**src/rtl/mac_sequencer.sv**
```systemverilog
`default_nettype none
// ============================================================================
//  Module   : mac_sequencer
//  Purpose  : Steps the PE MAC datapath through one dot product: clear,
//             stream LEN operand addresses, drain memory latency, flag DONE.
//  Revision : 1.0 - initial release
// ============================================================================
module mac_sequencer #(
  parameter int ADDR_W  = 8,
  parameter int LEN_W   = 8,
  parameter int MEM_LAT = 1
) (
  input  logic              CLK,
  input  logic              RST,
  input  logic              START,
  input  logic              ABORT,
  input  logic [LEN_W-1:0]  LEN,
  input  logic [ADDR_W-1:0] BASE_A,
  input  logic [ADDR_W-1:0] BASE_B,
  output logic              MEM_RD,
  output logic [ADDR_W-1:0] ADDR_A,
  output logic [ADDR_W-1:0] ADDR_B,
  output logic              PE_CLR,
  output logic              PE_MAC,
  output logic              BUSY,
  output logic              DONE
);

  typedef enum logic [2:0] {
    S_IDLE  = 3'd0,
    S_CLEAR = 3'd1,
    S_ISSUE = 3'd2,
    S_DRAIN = 3'd3,
    S_DONE  = 3'd4
  } state_t;

  localparam logic [2:0] c_drain_last = 3'(MEM_LAT - 1);

  state_t              r_state;
  state_t              w_next_state;
  logic [LEN_W-1:0]    r_len;
  logic [LEN_W-1:0]    r_step;
  logic [2:0]          r_drain_cnt;
  logic [ADDR_W-1:0]   r_base_a;
  logic [ADDR_W-1:0]   r_base_b;
  logic [ADDR_W-1:0]   r_addr_a;
  logic [ADDR_W-1:0]   r_addr_b;
  logic                r_mem_rd;
  logic                r_pe_clr;
  logic                r_busy;
  logic                r_done;
  logic [MEM_LAT-1:0]  r_mac_dly;
  logic                w_in_op;
  logic                w_abort;
  logic                w_last_step;
  logic                w_drain_done;

  assign w_in_op      = (r_state == S_CLEAR) || (r_state == S_ISSUE) || (r_state == S_DRAIN);
  assign w_abort      = ABORT && w_in_op;
  assign w_last_step  = (r_step == (r_len - LEN_W'(1)));
  assign w_drain_done = (r_drain_cnt == c_drain_last);

  always_ff @(posedge CLK or posedge RST) begin
    if (RST) begin
      r_state <= S_IDLE;
    end else begin
      r_state <= w_next_state;
    end
  end

  always_comb begin
    w_next_state = r_state;
    case (r_state)
      S_IDLE: begin
        if (START && !ABORT) begin
          w_next_state = S_CLEAR;
        end
      end
      S_CLEAR: begin
        if (ABORT) begin
          w_next_state = S_IDLE;
        end else if (r_len != '0) begin
          w_next_state = S_ISSUE;
        end else begin
          w_next_state = S_DONE;
        end
      end
      S_ISSUE: begin
        if (ABORT) begin
          w_next_state = S_IDLE;
        end else if (w_last_step) begin
          w_next_state = S_DRAIN;
        end
      end
      S_DRAIN: begin
        if (ABORT) begin
          w_next_state = S_IDLE;
        end else if (w_drain_done) begin
          w_next_state = S_DONE;
        end
      end
      S_DONE: begin
        w_next_state = S_IDLE;
      end
      default: begin
        w_next_state = S_IDLE;
      end
    endcase
  end

  // Outputs are decoded from the next state so every port comes straight off a flop.
  always_ff @(posedge CLK or posedge RST) begin
    if (RST) begin
      r_len       <= '0;
      r_step      <= '0;
      r_drain_cnt <= '0;
      r_base_a    <= '0;
      r_base_b    <= '0;
      r_addr_a    <= '0;
      r_addr_b    <= '0;
      r_mem_rd    <= 1'b0;
      r_pe_clr    <= 1'b0;
      r_busy      <= 1'b0;
      r_done      <= 1'b0;
    end else begin
      if ((r_state == S_IDLE) && (w_next_state == S_CLEAR)) begin
        r_len    <= LEN;
        r_base_a <= BASE_A;
        r_base_b <= BASE_B;
      end
      if (w_next_state == S_ISSUE) begin
        if (r_state == S_ISSUE) begin
          r_step   <= r_step + LEN_W'(1);
          r_addr_a <= r_addr_a + ADDR_W'(1);
          r_addr_b <= r_addr_b + ADDR_W'(1);
        end else begin
          r_step   <= '0;
          r_addr_a <= r_base_a;
          r_addr_b <= r_base_b;
        end
      end
      if (w_next_state == S_DRAIN) begin
        r_drain_cnt <= (r_state == S_DRAIN) ? (r_drain_cnt + 3'd1) : 3'd0;
      end
      r_mem_rd <= (w_next_state == S_ISSUE);
      r_pe_clr <= (w_next_state == S_CLEAR);
      r_busy   <= (w_next_state == S_CLEAR) || (w_next_state == S_ISSUE) ||
                  (w_next_state == S_DRAIN);
      r_done   <= (w_next_state == S_DONE);
    end
  end

  // Read-strobe delay line; an abort flushes anything still in flight.
  generate
    if (MEM_LAT == 1) begin : g_dly_one
      always_ff @(posedge CLK or posedge RST) begin
        if (RST) begin
          r_mac_dly <= '0;
        end else begin
          r_mac_dly <= w_abort ? 1'b0 : r_mem_rd;
        end
      end
    end else begin : g_dly_multi
      always_ff @(posedge CLK or posedge RST) begin
        if (RST) begin
          r_mac_dly <= '0;
        end else if (w_abort) begin
          r_mac_dly <= '0;
        end else begin
          r_mac_dly <= {r_mac_dly[MEM_LAT-2:0], r_mem_rd};
        end
      end
    end
  endgenerate

  assign MEM_RD = r_mem_rd;
  assign ADDR_A = r_addr_a;
  assign ADDR_B = r_addr_b;
  assign PE_CLR = r_pe_clr;
  assign PE_MAC = r_mac_dly[MEM_LAT-1];
  assign BUSY   = r_busy;
  assign DONE   = r_done;

endmodule
`default_nettype wire

```
**config.mk**
```make
export PLATFORM = asap7
export DESIGN_NAME = mac_sequencer
export DESIGN_NICKNAME = d
export VERILOG_FILES = /design/src/rtl/mac_sequencer.sv
export SDC_FILE = /design/constraint.sdc
export NUM_CORES = 1
export LEC_CHECK = 0
export ABC_CLOCK_PERIOD_IN_PS = 380
export CAP_MARGIN = 20
export CORE_MARGIN = 1
export CORE_UTILIZATION = 55
export CORNER = TC
export CTS_BUF_LIST = BUFx8_ASAP7_75t_R BUFx16f_ASAP7_75t_R
export CTS_CLUSTER_SIZE = 16
export DETAILED_ROUTE_END_ITERATION = 16
export DONT_BUFFER_PORTS = 1
export GPL_ROUTABILITY_DRIVEN = 0
export HOLD_SLACK_MARGIN = 5.0
export PLACE_DENSITY = 0.85
export SETUP_SLACK_MARGIN = 5.0
export SYNTH_ARGS = -nofsm -noshare
export SYNTH_HDL_FRONTEND = slang
export SYNTH_SLANG_ARGS = --single-unit
export TNS_END_PERCENT = 50
```
**constraint.sdc**
```tcl
# times in ps, capacitances in fF
create_clock -name CLK -period 380 [get_ports CLK]
set_input_delay 0 -clock CLK [delete_from_list [all_inputs] [get_ports CLK]]
set_output_delay 0 -clock CLK [all_outputs]
set_load 2 [all_outputs]
```
==> results of run 1 <==
placed cells by master (no fill, tap or decap), types with 8 or more instances in the layout:
| cell type | synthesis | routed |
|---|---|---|
| OR4x1 | 8 | 8 |
| INVx1 | 41 | 41 |
| AND4x1 | 8 | 8 |
| BUFx2 | 10 | 96 |
| AO21x1 | 20 | 20 |
| OR3x1 | 18 | 18 |
| OAI21x1 | 25 | 25 |
| AOI21x1 | 17 | 17 |
| TIEHIx1 | 1 | 58 |
| BUFx3 | 2 | 20 |
| NOR2x1 | 8 | 8 |
| BUFx8 | 0 | 10 |
| DFFASRHQNx1 | 58 | 58 |
| OA21x2 | 29 | 29 |
| NAND2x1 | 35 | 35 |
| OR2x2 | 9 | 9 |
logic make-up (layout without fill, tap and decap cells):
logic type / after synthesis / count (layout) / share of synthesized area
xor gates and xnor gates: 9 / 9 / 0.03004
and+or+nand+nor: 100 / 100 / 0.1941
other: 1 / 58 / 0.0009012
adders and majority gates: 1 / 1 / 0.002704
AOI/OAI and AO/OA: 106 / 106 / 0.2385
buffers and inverters: 61 / 177 / 0.08081
DFF: 58 / 58 / 0.4530
synthesized netlist by cell type:
library cell	instances	share of area
OR3x1	18	0.032
INVx1	41	0.037
XNOR2x2	6	0.020
OR2x2	9	0.016
AOI22x1	2	0.0060
DFFASRHQNx1	58	0.45
AND5x2	1	0.0060
AO32x1	4	0.0096
XOR2x2	2	0.0066
AO21x1	20	0.036
NAND3x1	1	0.0033
OAI21x1	25	0.060
AO22x1	2	0.0054
AO31x2	1	0.0048
OR5x1	2	0.0048
AND4x2	1	0.0024
INVx2	2	0.0024
BUFx6f	4	0.012
AO21x2	3	0.0063
AOI21x1	17	0.041
AND2x2	1	0.0018
BUFx12f	2	0.011
AND3x1	6	0.011
XNOR2x1	1	0.0036
OA211x2	2	0.0048
BUFx2	10	0.015
AND4x1	8	0.017
AND3x2	1	0.0021
BUFx3	2	0.0036
TIEHIx1	1	0.00090
NOR2x1	8	0.014
AOI211x1	1	0.0036
NAND2x1	35	0.063
OA21x2	29	0.061
MAJx2	1	0.0027
AND2x4	1	0.0030
OR4x1	8	0.017
what timing repair did:
| item | in CTS | in global routing |
|---|---|---|
| setup buffers | 0 | 3 |
| hold buffers | 95 | 1 |
| hold endpoints to repair | 91 | 1 |
| setup endpoints to repair | 0 | 4 |
registers in the layout, summed over array words and instances, names as in the netlist:
register / cells
ADDR_A: 8
ADDR_B: 8
r_base_a: 8
r_base_b: 8
r_len: 8
r_step: 8
r_drain_cnt: 3
r_state: 2
BUSY: 1
DONE: 1
MEM_RD: 1
PE_CLR: 1
PE_MAC: 1
worst max-delay path, stage by stage, from the launching register on:
cell,delay [ps]
DFFASRHQNx1,69
AND4x2,49
AND3x1,29
XNOR2x2,35
OR5x1,49
OA21x2,42
BUFx6f,33
AND2x4,25
AO21x2,24
power groups by stage:
stage / clock [W] / combinational (W) / sequential, W
floorplan: 0 / 0.000218 / 0.000298
CTS: 0.000166 / 0.000282 / 0.000297
global placement: 0 / 0.000245 / 0.000299
global route: 0.000173 / 0.000300 / 0.000302
detailed placement: 0 / 0.000248 / 0.000300
finish: 0.000166 / 0.000286 / 0.000298
cell type report:
| cell class | instances | area, sq um | share of cell area |
|---|---|---|---|
| Inverter | 43 | 1.925 | 0.03094 |
| Clock inverter | 6 | 0.3937 | 0.006329 |
| Tap cell | 68 | 1.983 | 0.03188 |
| Multi-Input combinational cell | 216 | 22.58 | 0.3631 |
| Sequential cell | 58 | 21.99 | 0.3535 |
| Tie cell | 58 | 2.537 | 0.04079 |
| Timing Repair Buffer | 118 | 9.040 | 0.1453 |
| Clock buffer | 10 | 1.750 | 0.02813 |
worst max-delay path by stage:
stage                     cells after the start  slack, ps  startpoint   endpoint
after floorplan                               9        0.3    r_len[1]  ADDR_A[0]
after global placement                        8         17    r_len[0]  r_step[3]
after detailed placement                      8         12    r_len[0]  ADDR_A[3]
after CTS                                     8         11    r_len[0]  ADDR_A[3]
after global routing                          8          8    r_len[0]  ADDR_A[4]
final                                         8         13    r_len[0]  r_step[3]
metrics by stage:
step                total power, W  setup WS, ps
global placement         0.0005438         16.78
floorplan                0.0005161        0.2662
global route             0.0007749         7.826
detailed placement       0.0005484         12.16
finish                   0.0007509         12.87
CTS                      0.0007455         10.89
layer usage:
metal,vias to the layer above,share of wire,wire length [um],global-route usage
M1,1417,-,-,-
M2,2026,0.33,323,0.2042
M3,237,0.52,503,0.2017
M4,42,0.10,100,0.03449
M5,0,0.043,42,0.03510
M6,0,0,0,0
M7,-,0,0,0
==> impl_metrics.tcl, run 1 <==
set metrics [dict create \
    status "finished, violations left" \
    violations "negative hold slack" \
    routed_wl_um 970 \
    area_growth_syn_to_layout_pct 28.15 \
    ir_worst_vdd_mv 3.484 \
    worst_pin_slew_ps 273.2 \
    io_pins 49 \
    path_class "reg -> reg" \
    start_util 0.5660 \
    final_core_util 0.7253 \
    fin_crit_sh 0.9661 \
    placed_cells 462 \
    combPwrFrac 0.381 \
    p_int_w 0.0004716 \
    die_w_um 11.39 \
    clk_pin_slew_ps 15 \
    rr_worst_depth 8 \
    max_freq_ghz 2.724 \
    grt_usage 0.09722 \
    required_ps 426 \
    grt_pass1_vias 3627 \
    layout.nets 532 \
    design.core.area_sq_um 85.76 \
    synth_cells 336 \
    slew_violations 0 \
    cts_resized 0 \
    whs_ps -0.8236 \
    ys_seq_elements 58 \
    drc 0 \
    skew_ps 3.295 \
    critical_path.endpoint_type "register" \
    worstSetupStartpointType "register" \
    die_h_um 11.39 \
    first_pass_iters 4 \
    power_switching_w 0.0002792 \
    rows 34 \
    finalNonFillerCells 577 \
    rsz0062_at_grt "no" \
    r2r_setup_slack_ps 13 \
    grt.overflow.total 0 \
    ant_nets 0 \
    synthesis.area_sq_um 48.54 \
    fillerInstances 399 \
    final_layout_size_suffix_gt1_frac 0.3811 \
    crit_fanout 15 \
    swShare 0.3719 \
    dp_hpwl_um 631.9 \
    arrival_ps 413 \
    postLayoutCellArea_sq_um 62.20 \
    seq_power_share 0.397 \
    setup_tns_ps 0 \
    hp-class "in -> async" \
    h-tree-depth 3 \
    dieArea_sq_um 129.8 \
    root_buffer "BUFx8" \
    drt_iter0_drc 77 \
    cts_buffer_depth 2 \
    cts_sinks 58 \
    ys_seq_area_frac 0.4530 \
    wl_per_cell_um 1.681 \
    yosys_warnings 1 \
    period_needed_ps 367.1 \
    hold_viol 1 \
    p_leak_nw 44.31 \
    setup_viol 0 \
    relSlewSlack 0.1463 \
    p_per_area_nw_per_um2 12070 \
    synth.distinct_cells 37 \
    grt_max_degree 59 \
    cts_buffers 9 \
    cts_tree "done" \
    port_buffers 0 \
    r2r-start "r_len[0]" \
    cap_violations 0 \
    placed_area_sq_um 52.79 \
    syn_avg_cell_area_sq_um 0.1445 \
    diodes 0 \
    reg2reg_to "r_step[3]" \
    vias 3722 \
    clkLatencyLatePin_ps 53 \
    grt_pass1_wl_mm 1.590 \
    p_clk_frac 0.222 \
    vias_per_cell 6.451 \
]
No activity file was read; power rests on OpenSTA's default activity.
==> run 2, diff against run 1 <==
--- a/config.mk
+++ b/config.mk
@@ -5,6 +5,7 @@
 export SDC_FILE = /design/constraint.sdc
 export NUM_CORES = 1
 export LEC_CHECK = 0
+export ABC_AREA = 1
 export ABC_CLOCK_PERIOD_IN_PS = 380
 export CAP_MARGIN = 20
 export CORE_MARGIN = 1
==> impl_metrics.tcl, run 2 <==
set metrics [dict create \
    setup_viol 0 \
    final_core_util 0.6843 \
    port_buffers 0 \
    cts_sinks 58 \
    routed_wl_mm 1.172 \
    diodes 0 \
    cap_violations 0 \
    grt_pass1_vias 4162 \
    dr_wl_m3_um 660 \
    clk_pin_slew_ps 14 \
    arrival_ps 395 \
    ys_seq_area_frac 0.3734 \
    h-tree-depth 3 \
    multi_input_area_sq_um 32.00 \
    syn_avg_cell_area_sq_um 0.1379 \
    synthTopCellsByCount "NOR2x1, DFFASRHQNx1, INVx1" \
    grt.overflow.total 0 \
    synth_top_cell_by_area "DFFASRHQNx1" \
    drc 0 \
    finalNonFillerCells 671 \
    rsz0062_at_grt "no" \
    area_growth_syn_to_layout_pct 22.98 \
    fillerInstances 487 \
    dp_hpwl_um 730.4 \
    status "complete, no violations" \
    reg2reg_to "ADDR_B[4]" \
    die_w_um 12.35 \
    setup_tns_ps 0 \
    p_leak_nw 48.46 \
    mostFrequentLayoutCells "BUFx2, NOR2x1, DFFASRHQNx1, TIEHIx1, INVx1" \
    root_buffer "BUFx8" \
    vias 4203 \
    first_pass_iters 2 \
    drt-m2-wl_um 358 \
    path_class "reg -> reg" \
    r2r_setup_slack_ps 18 \
    relSlewSlack 0.1670 \
    hp-class "in -> async" \
    critical_path.endpoint_type "register" \
    period_needed_ps 361.5 \
    rows 38 \
    worst_pin_slew_ps 266.6 \
    io_pins 49 \
    placed_area_sq_um 62.53 \
    synthXorXnorAreaFrac 0.05175 \
    synth_area_leaders "DFFASRHQNx1, NOR2x1, NAND3x1" \
    slowest_delay_ps 79 \
    synth_compound_area_frac 0.1679 \
    clkLatencyLatePin_ps 53 \
    crit_fanout 12 \
    skew_ps 3.779 \
    final_layout_size_suffix_gt1_frac 0.3076 \
    slew_violations 0 \
    ir_worst_vdd_mv 4.326 \
    max_freq_ghz 2.766 \
    synth_ff_type "DFFASRHQNx1" \
    p_per_area_nw_per_um2 12390 \
    design.core.area_sq_um 105.8 \
    start_util 0.5565 \
    yosysTopAreaCellShare 0.3734 \
    synth_cells 427 \
    synth.distinct_cells 28 \
    grt_max_degree 59 \
    wl_per_cell_um 1.747 \
    power_w 0.0008971 \
    regArea_sq_um 21.99 \
    crit_slowest_cell "DFFASRHQNx1" \
    ys_seq_elements 58 \
    cts_tree "done" \
    layout.nets 619 \
    ant_nets 0 \
    post-synth-top-count-cell "NOR2x1" \
    synth-simple-area-share 0.3238 \
    fin_crit_sh 0.9513 \
    synth_fa_ha_area_frac 0 \
    placed_cells 551 \
    crit_chain "BUFx3 > AOI21x1 > INVx1 > NAND2x1 > XOR2x2 > NOR2x1 > NAND2x1 > NOR2x1 > AOI21x1 > NAND2x2 > BUFx6f > OAI21x1 > NAND2x2" \
    hold_viol 0 \
    cts_buffers 9 \
    m4WireLength_um 108 \
    grt_usage 0.09670 \
    grt_pass1_wl_mm 1.891 \
    postLayoutCellArea_sq_um 72.42 \
    cts_buffer_depth 2 \
    dieArea_sq_um 152.4 \
    rr_worst_depth 13 \
    final_common_cell "BUFx2" \
    synth_comb_area_leader "simple AND/OR/NAND/NOR gates" \
    yosys_warnings 1 \
    synthesis.area_sq_um 58.89 \
    required_ps 413 \
    async_flop_share 1.000 \
    r2r-start "r_len[1]" \
    drt_iter0_drc 78 \
    vias_per_cell 6.264 \
    worstSetupStartpointType "register" \
    die_h_um 12.35 \
]
## run 2: cell types whose count changed after synthesis, sizes merged, moves of 9 or more
cell   delta
NOR2     +56
NAND3    +29
OA21     -25
NAND2    +23
AO21     +17
OR3      -16
XOR2     +15
OAI21    +13
INV      +10
AND4      -9
OR2       -9
## run 2: power by group
part           leakage (nW)  switching [W]  internal, W
registers              9.39      0.0000560     0.000229
clock network          2.83      0.0000691     0.000100
logic                  36.2       0.000248     0.000195
total                  48.5       0.000373     0.000524
## run 2: layer usage
metal / share of wire / track usage
M2: 0.31 / 0.1790
M3: 0.56 / 0.2246
M4: 0.092 / 0.03598
M5: 0.037 / 0.02819
M6: 0 / 0
M7: 0 / 0
## run 2: logic make-up (layout without fill, tap and decap cells)
logic type | after synthesis | count (layout)
simple gates | 180 | 180
compound gates | 95 | 95
buf+inv | 74 | 185
flops | 58 | 58
xor+xnor | 19 | 19
other cells | 1 | 58
## run 2: area by class of cell
type / instances / area share
flip-flops and latches: 58 / 0.3036
well taps: 76 / 0.03060
repair buffers: 117 / 0.1252
inverters: 53 / 0.03382
clock inverters: 4 / 0.003221
tie cells: 58 / 0.03503
multi-input cells: 294 / 0.4419
clock buffers: 11 / 0.02658
## run 2: timing repair
item                                   in CTS  in global routing
gates resized for setup                     0                  0
endpoints found under the hold margin      87                  0
hold buffers                              100                  0
setup endpoints to repair                   0                  8
setup buffers                               0                  5
## run 2: worst max-delay path: cells and delay by family, from the launching register on
family,cells,cell delay (ps)
simple gates,6,89
buf+inv,3,84
flops,1,79
compound gates,3,54
xor+xnor,1,29
## run 2: worst max path at each step
stage	start	to	slack, ps	depth (start not counted)
detailed placement	r_len[1]	ADDR_B[2]	15	13
finish	r_len[1]	ADDR_B[4]	18	13
CTS	r_len[1]	ADDR_B[2]	16	13
global route	r_len[1]	ADDR_B[4]	7	13
global placement	r_len[1]	ADDR_B[2]	20	13
floorplan	DONE	ADDR_B[2]	34	10
## run 2: stage by stage
step                hold WS, ps  worst slack (ps)
floorplan                 7.898             33.77
global placement          8.089             20.31
detailed placement        8.155             14.65
CTS                       5.325             16.14
global route              7.621             7.228
finish                    4.864             18.49
==> run 3, diff against run 2 <==
--- a/config.mk
+++ b/config.mk
@@ -8,8 +8,10 @@
 export ABC_AREA = 1
 export ABC_CLOCK_PERIOD_IN_PS = 380
 export CAP_MARGIN = 20
+export CELL_PAD_IN_SITES_DETAIL_PLACEMENT = 1
+export CELL_PAD_IN_SITES_GLOBAL_PLACEMENT = 1
 export CORE_MARGIN = 1
-export CORE_UTILIZATION = 55
+export CORE_UTILIZATION = 46
 export CORNER = TC
 export CTS_BUF_LIST = BUFx8_ASAP7_75t_R BUFx16f_ASAP7_75t_R
 export CTS_CLUSTER_SIZE = 16
@@ -17,7 +19,8 @@
 export DONT_BUFFER_PORTS = 1
 export GPL_ROUTABILITY_DRIVEN = 0
 export HOLD_SLACK_MARGIN = 5.0
-export PLACE_DENSITY = 0.85
+export PLACE_DENSITY = 0.87
+export REMOVE_ABC_BUFFERS = 1
 export SETUP_SLACK_MARGIN = 5.0
 export SYNTH_ARGS = -nofsm -noshare
 export SYNTH_HDL_FRONTEND = slang
==> impl_metrics.tcl, run 3 (synthesis gave the netlist of run 2 again) <==
set metrics [dict create \
    layout.nets 623 \
    final_common_cell "BUFx2" \
    io_pins 49 \
    first_pass_iters 3 \
    postLayoutCellArea_sq_um 72.91 \
    slew_violations 0 \
    crit_fanout 26 \
    final_layout_size_suffix_gt1_frac 0.3155 \
    grt_util_m3 0.2122 \
    cts_buffer_depth 2 \
    period_needed_ps 358.5 \
    clk_pin_slew_ps 14 \
    r2r-start "r_len[2]" \
    worst_slack_ps 21.46 \
    p_leak_nw 48.75 \
    arrival_ps 393 \
    regArea_sq_um 21.99 \
    mostFrequentLayoutCells "BUFx2, NOR2x1, DFFASRHQNx1, TIEHIx1, INVx1" \
    grt-busiest-layer "M3" \
    start_util 0.4714 \
    critical_path.endpoint_type "register" \
    relSlewSlack 0.3261 \
    p_per_area_nw_per_um2 12430 \
    final_core_util 0.5836 \
    skew_ps 3.079 \
    fillerInstances 953 \
    vias_per_cell 6.338 \
    h-tree-depth 3 \
    grt_max_degree 50 \
    rsz0062_at_grt "no" \
    reg2reg_to "ADDR_B[3]" \
    cts_tree "done" \
    use_m4 0.02842 \
    rows 41 \
    wl_per_cell_um 1.953 \
    required_ps 414 \
    rr_worst_depth 13 \
    routed_wl_mm 1.330 \
    fin_crit_sh 0.9435 \
    dieArea_sq_um 177.3 \
    pre_cts_ws_ps 12.73 \
    grt_pass1_vias 4348 \
    worstSetupStartpointType "register" \
    multi_input_area_sq_um 32.02 \
    setup_viol 0 \
    hold_depth 4 \
    grt_pass1_wl_mm 2.148 \
    cap_violations 0 \
    grt_util_m2 0.1941 \
    hold_end "r_len[0]" \
    port_buffers 0 \
    grt_usage 0.09593 \
    grt.overflow.total 0 \
    die_w_um 13.31 \
    worstHoldStart "LEN[0]" \
    ant_nets 0 \
    design.core.area_sq_um 124.9 \
    drt_iter0_drc 65 \
    dp_hpwl_um 805.1 \
    clkLatencyLatePin_ps 53 \
    path_class "reg -> reg" \
    area_growth_syn_to_layout_pct 23.82 \
    root_buffer "BUFx8" \
    ir_worst_vdd_mv 5.729 \
    r2r_setup_slack_ps 21 \
    hp-class "in -> reg" \
    whs_ps 7.492 \
    cts_sinks 58 \
    vias 4316 \
    drc 0 \
    placed_area_sq_um 62.58 \
    cts_buffers 9 \
    worst_pin_slew_ps 215.6 \
    die_h_um 13.31 \
    max_freq_ghz 2.789 \
    diodes 0 \
    status "complete, no violations" \
    hold_viol 0 \
]
==> run 3: changes by cell type in the layout (fill, tap and decap cells not counted), sizes merged <==
| cell | change |
|---|---|
| BUF | +4 |
==> run 3: area by class of cell <==
| class | instances | share of cell area |
|---|---|---|
| multi-input combinational | 294 | 0.4391 |
| sequential | 58 | 0.3015 |
| timing repair buffer | 121 | 0.1288 |
| tie | 58 | 0.03479 |
| inverter | 53 | 0.03359 |
| tap | 82 | 0.03279 |
| clock buffer | 11 | 0.02639 |
| clock inverter | 4 | 0.002999 |
==> run 3: worst max path at each step <==
| stage | start | end | slack [ps] | cells past startpoint |
|---|---|---|---|---|
| final | r_len[2] | ADDR_B[3] | 21 | 13 |
| after floorplan | DONE | ADDR_A[7] | -162 | 8 |
| after CTS | r_len[0] | ADDR_A[7] | 14 | 12 |
| after global placement | r_len[3] | ADDR_B[3] | 20 | 12 |
| after detailed placement | r_len[0] | ADDR_A[7] | 13 | 12 |
| after global routing | r_len[0] | ADDR_A[7] | 4 | 12 |
==> run 3: metrics by stage <==
stage                      power, W  setup TNS, ps  std cells
final                     0.0009064              0        681
after global routing      0.0009422              0        681
after CTS                 0.0008898              0        673
after detailed placement  0.0006844              0        556
after global placement    0.0006735              0        556
after floorplan           0.0006331          -4194        463
==> run 3: where the power goes <==
group | total, W | internal (W) | leakage [nW] | switching (W)
sequential | 0.000284 | 0.000229 | 9.39 | 0.0000549
clock | 0.000170 | 0.0000999 | 2.81 | 0.0000698
combinational | 0.000453 | 0.000198 | 36.6 | 0.000255
==> run 3: critical path, cell delays in order, from the launching register on <==
cell	delay [ps]
DFFASRHQNx1	70
BUFx3	33
AOI21x1	19
INVx1	20
NAND2x1	15
XOR2x2	29
NOR2x1	12
NAND2x1	10
NOR2x1	12
AOI21x1	17
NAND2x2	15
BUFx6f	31
OAI21x1	24
NAND2x2	18
==> run 3: layer usage <==
metal / wire [um] / part of all wire
M2: 471 / 0.35
M3: 714 / 0.54
M4: 103 / 0.077
M5: 40 / 0.030
M6: 0 / 0
M7: 0 / 0
==> run 3: timing repair <==
| item | CTS | global route |
|---|---|---|
| setup buffers | 0 | 8 |
| hold endpoints to repair | 73 | 0 |
| resized for setup | 0 | 0 |
| setup endpoints to repair | 0 | 16 |
| hold buffers | 102 | 0 |
